File: config.mk
export PLATFORM = asap7
export DESIGN_NAME = lb_timer_arbiter
export DESIGN_NICKNAME = d
export VERILOG_FILES = /design/src/rtl/lb_timer_pkg.sv /design/src/rtl/lb_tick_counter.sv /design/src/rtl/lb_timer_arbiter.sv
export SDC_FILE = /design/constraint.sdc
export NUM_CORES = 1
export LEC_CHECK = 0
export ABC_AREA = 1
export BUFFER_PORTS_ARGS = -buffer_cell BUFx2_ASAP7_75t_R
export CORE_UTILIZATION = 55
export CORNER = TC
export DETAILED_ROUTE_END_ITERATION = 8
export GPL_TIMING_DRIVEN = 0
export PLACE_DENSITY = 0.91
export SETUP_SLACK_MARGIN = 10.0
export SKIP_LAST_GASP = 1
export SLEW_MARGIN = 20
export SYNTH_ARGS = -nofsm -noshare
export SYNTH_HDL_FRONTEND = slang
export SYNTH_SLANG_ARGS = --single-unit
File: constraint.sdc
# times in ps, capacitances in fF
create_clock -name clk -period 480 [get_ports clk]
set_input_delay 96 -clock clk [delete_from_list [all_inputs] [get_ports clk]]
set_output_delay 96 -clock clk [all_outputs]
set_load 10 [all_outputs]
File: src/rtl/lb_timer_pkg.sv
// Shared definitions for the round-robin tick-timer arbiter: default sizes and FSM state encoding.
package lb_timer_pkg;

    localparam int DEF_NREQ = 4;
    localparam int DEF_N    = 20;

    typedef enum logic [1:0] {
        ST_IDLE  = 2'd0,
        ST_COUNT = 2'd1,
        ST_DONE  = 2'd2
    } state_e;

endpackage

File: src/rtl/lb_tick_counter.sv
// Loadable up-counter: load latches the terminal count and clears the count;
// enable advances the count until it reaches the terminal count.
module lb_tick_counter
    import lb_timer_pkg::*;
#(
    parameter int N = DEF_N
) (
    input  logic         clk,
    input  logic         reset,
    input  logic         load_i,
    input  logic         en_i,
    input  logic [N-1:0] tc_i,
    output logic         at_tc_o
);

    logic [N-1:0] cnt_q;
    logic [N-1:0] tc_q;

    assign at_tc_o = (cnt_q == tc_q);

    // The count stops at the terminal value, so it can never wrap.
    always_ff @(posedge clk) begin
        if (reset) begin
            cnt_q <= '0;
            tc_q  <= '0;
        end else if (load_i) begin
            cnt_q <= '0;
            tc_q  <= tc_i;
        end else if (en_i && !at_tc_o) begin
            cnt_q <= cnt_q + N'(1);
        end
    end

endmodule

File: src/rtl/lb_timer_arbiter.sv
// Shares one tick counter among NREQ requesters; round-robin grant, one done pulse per
// completed count, abandon when the owner drops its request.
//
// state | meaning
// IDLE  | no owner; arbitrate pending requests
// COUNT | owner holds the counter, counting toward its terminal count
// DONE  | one-cycle done pulse to the owner, then release
module lb_timer_arbiter
    import lb_timer_pkg::*;
#(
    parameter  int NREQ = DEF_NREQ,
    parameter  int N    = DEF_N,
    localparam int IDW  = (NREQ > 1) ? $clog2(NREQ) : 1
) (
    input  logic              clk,
    input  logic              reset,
    input  logic [NREQ-1:0]   req,
    input  logic [NREQ*N-1:0] value,
    input  logic              en,
    output logic [NREQ-1:0]   grant,
    output logic [NREQ-1:0]   done,
    output logic              busy,
    output logic [IDW-1:0]    cur_id
);

    localparam logic [IDW-1:0] LAST_ID = IDW'(NREQ - 1);

    state_e         state_q, state_d;
    logic [IDW-1:0] cur_id_q, cur_id_d;
    logic [IDW-1:0] rr_ptr_q, rr_ptr_d;
    logic [IDW-1:0] rr_next;
    logic [IDW-1:0] cand;
    logic [IDW-1:0] win_id;
    logic           win_found;
    logic [N-1:0]   tc_sel;
    logic           cnt_load;
    logic           cnt_en;
    logic           at_tc;

    // Round-robin search starting at rr_ptr_q, wrapping at NREQ.
    always_comb begin
        win_found = 1'b0;
        win_id    = '0;
        cand      = rr_ptr_q;
        for (int k = 0; k < NREQ; k++) begin
            if (!win_found && req[cand]) begin
                win_found = 1'b1;
                win_id    = cand;
            end
            cand = (cand == LAST_ID) ? '0 : cand + IDW'(1);
        end
    end

    always_comb begin
        tc_sel = '0;
        for (int k = 0; k < NREQ; k++) begin
            if (win_id == IDW'(k)) begin
                tc_sel = value[k*N +: N];
            end
        end
    end

    assign rr_next = (cur_id_q == LAST_ID) ? '0 : cur_id_q + IDW'(1);

    always_ff @(posedge clk) begin
        if (reset) begin
            state_q  <= ST_IDLE;
            cur_id_q <= '0;
            rr_ptr_q <= '0;
        end else begin
            state_q  <= state_d;
            cur_id_q <= cur_id_d;
            rr_ptr_q <= rr_ptr_d;
        end
    end

    always_comb begin
        state_d  = state_q;
        cur_id_d = cur_id_q;
        rr_ptr_d = rr_ptr_q;
        case (state_q)
            ST_IDLE: begin
                if (win_found) begin
                    state_d  = ST_COUNT;
                    cur_id_d = win_id;
                end
            end
            ST_COUNT: begin
                // Abandon outranks completion when the owner lets go.
                if (!req[cur_id_q]) begin
                    state_d  = ST_IDLE;
                    rr_ptr_d = rr_next;
                end else if (en && at_tc) begin
                    state_d = ST_DONE;
                end
            end
            ST_DONE: begin
                state_d  = ST_IDLE;
                rr_ptr_d = rr_next;
            end
            default: state_d = ST_IDLE;
        endcase
    end

    always_comb begin
        grant    = '0;
        done     = '0;
        busy     = (state_q != ST_IDLE);
        cnt_load = (state_q == ST_IDLE) && win_found;
        cnt_en   = (state_q == ST_COUNT) && req[cur_id_q] && en;
        for (int k = 0; k < NREQ; k++) begin
            grant[k] = busy && (cur_id_q == IDW'(k));
            done[k]  = (state_q == ST_DONE) && (cur_id_q == IDW'(k));
        end
    end

    assign cur_id = cur_id_q;

    lb_tick_counter #(.N(N)) u_tick_counter (
        .clk    (clk),
        .reset  (reset),
        .load_i (cnt_load),
        .en_i   (cnt_en),
        .tc_i   (tc_sel),
        .at_tc_o(at_tc)
    );

endmodule

Yosys cells after proc, flatten, opt, wreduce, memory -nomap -nowiden
Cells that the tools add are included.

Bits in registers: 46. Input port bits: 87. Output and inout bits: 11.

Add/subtract/negate cells: 5. $lt $le $gt $ge: 5. Equality and inequality tests: 15. Mux-type cells: 32. Reductions and logical operators: 29.

Operators by type and width (number): $mux 20 (4); $mux 2 (12); $add 20x1->20 const B (1); $eq 20x20->1 (1); $eq 2x2->1 const B (8); $logic_and 1x1->1 (16); $lt 2x3->1 const B (5); $bmux 1 s2 (5); $mux 1 (9); $add 2x1->2 const B (4); $pmux 2 s2 (2); $eq 2x1->1 const B (3); $logic_not 2->1 (3); $reduce_and 2->1 (3); $logic_not 1->1 (4); $ne 2x2->1 const B (2); $reduce_bool 2->1 (2); $ne 3x3->1 const B (1); $reduce_or 2->1 (1).

Logic depth before layout (Yosys ltp)
Word-level depth: 17. Gate-level depth with buffers: 14. Mapped depth without buffers: 12.

Cells and area by module
Synthesis repeated with hierarchy kept, for this count alone.

Cells, all modules: 670. Area, all modules: 78.892 sq um.

By module, submodules not included: lb_timer_arbiter (times used 1, cells an instance 368, area each 39.541 sq um, seq. area each 1.750 sq um); lb_tick_counter (times used 1, cells an instance 302, area each 39.351 sq um, seq. area each 11.664 sq um).

Worst setup path after synthesis
No wires, ideal clock.

Path kind: register to register. Start point: reg cur_id_q[0], in the netlist cur_id[0]. End point: reg u_tick_counter.cnt_q[10]. Setup time: 17.9 ps. Data arrival time: 318.2 ps. Slack: 143.9 ps. Cell stages (with the launch flop): 11. Path buffers: 2. Clock period less this slack: 336.1 ps. Cells stage by stage: DFFHQNx1 > INVx2 > NOR2x1 > AO21x1 > OA21x2 > NAND2x1 > AOI21x1 > BUFx3 > BUFx4f > NOR2x1 > OA21x2.

Longest elaborated chain between the ends: 5.

RTL lines: start: declaration (RTL line lb_timer_arbiter.sv:29) `logic [IDW-1:0] cur_id_q, cur_id_d;`; start signal: assignment (RTL line lb_timer_arbiter.sv:72) `cur_id_q <= cur_id_d;`; $bmux 1 s2 (RTL line lb_timer_arbiter.sv:110) `cnt_en = (state_q == ST_COUNT) && req[cur_id_q] && en;`; $mux 1 (implied by the code) (RTL line lb_timer_arbiter.sv:110); $logic_and 1x1->1 (2 in a row) (RTL line lb_timer_arbiter.sv:110); $logic_and 1x1->1 (RTL line lb_tick_counter.sv:29) `end else if (en_i && !at_tc_o) begin`; end signal: assignment (RTL line lb_tick_counter.sv:30) `cnt_q <= cnt_q + N'(1);`; end: declaration (RTL line lb_tick_counter.sv:16) `logic [N-1:0] cnt_q;`.

No other way between the ends. The select of a mux whose other input is x is not followed. A chain may end at the register's enable or synchronous reset.

Worst setup path in the final report
Start point: reg rr_ptr_q[0]. End point: reg u_tick_counter.tc_q[1].

Longest elaborated chain between the ends: 17. Elaborated cells on any way between the ends: 40. Classes of those cells: 3 x add/sub; 6 x eq/ne; 23 x mux; 8 x reduce/logical.

RTL lines: start: declaration (RTL line lb_timer_arbiter.sv:30) `logic [IDW-1:0] rr_ptr_q, rr_ptr_d;`; start signal: assignment (RTL line lb_timer_arbiter.sv:73) `rr_ptr_q <= rr_ptr_d;`; branches (longest 17 deep; another with $add 2x1->2); end signal: assignment (RTL line lb_tick_counter.sv:28) `tc_q <= tc_i;`; end: declaration (RTL line lb_tick_counter.sv:17) `logic [N-1:0] tc_q;`.

Parallel ways; which one is timed is not known. The select of a mux whose other input is x is not followed.

==> summary.md <==
| Metric | Value |
|---|---|
| Longest Clk Path Bufs | `2` |
| DRC viols | `0` |
| Ratio of cells with drive above 1 in the final layout | `36.5%` |
| Starting DRC count in detailed routing | `69` |
| Cell family with most CP delay | `simple AND/OR/NAND/NOR gates` |
| R2R cell count | `13` |
| Most common flop cell mapped by yosys | `DFFHQNx1` |
| Pin count of the biggest net entering global routing | `15` |
| Startpoint types | `register` |
| Yosys top cell area share | `21.5%` |
| Dpl hpwl | `1.10 mm` |
| Post-synthesis simple-gate area fraction | `47.9%` |
| Critical path required time | `527 ps` |
| Total of max-cap violations | `0` |
| Hold Vio Cnt, Final | `0` |
| Status | `finished, final reports clean` |
| Vias in the first global route | `4724` |
| Fin nets | `708` |
| Slew Limit Fails | `0` |
| Hold Crit Start | `en` |
| Global-route wire length before repair | `2.15 mm` |
| Adder-Cell Fraction of Synth Area | `0%` |
| Syn_nets | `604` |
| Worst R2R Setup Slack | `133 ps` |
| Clock Latency Late Sink | `59 ps` |
| Leakage | `0.0621 uW` |
| Crit path capture type | `register` |
| Worst path max stage delay | `56 ps` |
| Buf/Inv on CP | `4` |
| Synth unique cells | `32` |
| Reg-to-Reg Start | `rr_ptr_q[0]` |
| Xor-xnor portion of the synthesized cell area | `7.81%` |
| I/O Pins | `98` |
| Mapped Cells | `517` |
| CP Cell Sequence | `BUFx6f, INVx4, NAND2x1, AOI21x1, NOR2x1, NAND3x1, INVx2, NOR2x2, BUFx4f, NAND3x1, NAND2x1, NOR2x1, AOI21x1` |
| GR Overflow Total | `0` |
| Floorplan Core Area | `117 um^2` |
| Placement Rows | `40` |
| Hold endpoint | `state_q[1]` |
| Vias per cell | `6.66` |
| Top cell type by total area after synthesis | `NAND3x1` |
| Die area | `167 um^2` |
| Final Cycle Share | `72.3%` |
| Fmax achieved | `2880 MHz` |
| P&R area growth vs syn | `16.2%` |
| Pre-CTS setup slack | `102 ps` |
| Post-synthesis compound-gate area fraction | `16.5%` |
| Clock sink count | `46` |
| Post_cts resized | `0` |
| Worst path arrival time | `394 ps` |
| TritonCTS Buffers | `5` |
| Diodes inserted | `0` |
| Clock transition at path regs | `27 ps` |
| H-tree levels | `2` |
| Total power | `975 uW` |
| Max transition margin | `73.6%` |
| Top cells by area, synth | `NAND3x1 21%, DFFHQNx1 20%, NAND2x1 8.8%` |
| Port bufs | `97` |
| GP Congestion | `0.558` |
| Hold depth | `2` |
| Count leader, synth | `NAND3x1` |
| Setup Buffers After CTS | `0` |
| Synth Cell Area | `65.7 um^2` |
| Max FO, Critical Path | `10` |
| Synthesized flop and latch total | `46` |
| Avg WL per Cell | `1.83 um` |
| Drt first pass iters | `3` |
| R2r endpoint | `u_tick_counter.tc_q[1]` |
| Skew final | `5.17 ps` |
| Post-DRT Antenna Nets | `0` |
| RSZ-0062 raised after global routing | `false` |
| Combinational family with the most area after synthesis | `simple AND/OR/NAND/NOR gates` |
| Post-synth top cells | `88 x NAND3x1, 66 x NAND2x1, 64 x NOR2x1` |
| Hold Path Class | `in2reg` |
| CTS Hold Buffers Added | `0` |
| Syn. warnings | `1` |
| CTS tree | `done` |
| Core Util, Final | `65.1%` |
| Slew @ Worst Pin | `84.6 ps` |
| Setup Crit Path Kind | `reg2reg` |
| Worst hold margin | `60.8 ps` |
| Final setup fails | `0` |
| Drt total wl | `1.28 mm` |
| Chip height | `12.9 um` |
| Avg Inst Size Synth | `0.127 um^2` |
| Asr flop ratio synth | `0%` |
| Final TNS setup | `0 ps` |
| Starting Density | `56.0%` |
| Routed via count | `4672` |
| Clock Tree Root | `BUFx4` |
| Final setup margin | `133 ps` |
| Total Routing Usage GR | `9.65%` |
| Register area share after synthesis | `20.4%` |
| Pwr/cell area | `12800 nW/um^2` |
| Worst VDD drop | `6110 uV` |
| Max stage delay cell, worst path | `DFFHQNx1` |
| Die Wd | `12.9 um` |
| Tmin final | `347 ps` |
## where the power goes
group / switching [uW] / leakage, uW / internal, uW
Combinational: 457 / 0.0500 / 252
Clock: 37.6 / 0.00176 / 52.1
Sequential: 17.8 / 0.0103 / 158
Total: 513 / 0.0621 / 462
## through the flow
step | instance area (um^2) | std cells
after floorplan | 65.7 | 517
after global placement | 75.1 | 694
after detailed placement | 75.1 | 694
after CTS | 76.4 | 702
after global routing | 76.4 | 702
final | 76.4 | 702
## cell usage in the layout, fill, tap and decap left out, types with 2 or more instances in the layout
cell / synthesis / routed
BUFx2: 10 / 107
NAND3x1: 88 / 88
NAND2x1: 66 / 66
NOR2x1: 64 / 64
DFFHQNx1: 46 / 46
AOI21x1: 39 / 39
AO21x1: 28 / 28
INVx1: 26 / 26
AND2x2: 24 / 24
XNOR2x2: 19 / 19
OA21x2: 16 / 16
OAI21x1: 13 / 13
XOR2x2: 13 / 13
AND3x1: 12 / 12
BUFx4f: 7 / 8
BUFx6f: 7 / 7
BUFx3: 6 / 6
INVx2: 5 / 5
NOR2x2: 5 / 5
BUFx4: 0 / 5
NAND2x2: 4 / 4
AND4x1: 4 / 4
OAI22x1: 2 / 2
OR2x2: 2 / 2
NOR3x1: 2 / 2
AO22x1: 2 / 2
## how the worst max path moves through the flow
| stage | slack, ps | end | cells past startpoint | from |
|---|---|---|---|---|
| 2_1_floorplan | 144 | u_tick_counter.cnt_q[10] | 10 | cur_id[0] |
| 3_5_place_dp | 102 | u_tick_counter.tc_q[1] | 13 | req[0] |
| 6_report | 133 | u_tick_counter.tc_q[1] | 13 | rr_ptr_q[0] |
| 4_1_cts | 136 | done[2] | 4 | cur_id[0] |
| 5_1_grt | 117 | u_tick_counter.tc_q[19] | 14 | rr_ptr_q[0] |
| 3_3_place_gp | 105 | u_tick_counter.tc_q[0] | 13 | req[0] |
## area by class of cell
cell class              instances  area, um^2
multi-input cells             408        47.4
fillers                       555        40.9
flip-flops and latches         46        13.4
repair buffers                 97        7.07
plain buffers                  31        3.35
well taps                      80        2.33
inverters                      32        1.52
clock buffers                   8        1.27
## layer usage
| layer | vias up | global-route usage [%] | routed length [um] |
|---|---|---|---|
| M1 | 1917 | - | - |
| M6 | 0 | 0 | 0 |
| M5 | 0 | 1.76 | 31 |
| M7 | - | 0 | 0 |
| M2 | 2483 | 20.2 | 467 |
| M4 | 42 | 3.08 | 115 |
| M3 | 230 | 21.4 | 668 |
## sequential cells by signal (all words and copies together) (netlist names)
signal and cells:
state_q 2, u_tick_counter.cnt_q 20, cur_id 2, u_tick_counter.tc_q 20, rr_ptr_q 2
## cells by family (layout without fill, tap and decap cells)
logic type	after synthesis	count (layout)
AOI/OAI and AO/OA	101	101
xor gates and xnor gates	32	32
buffers and inverters	63	168
DFF	46	46
and+or+nand+nor	275	275
No activity file was read; power rests on OpenSTA's default activity.
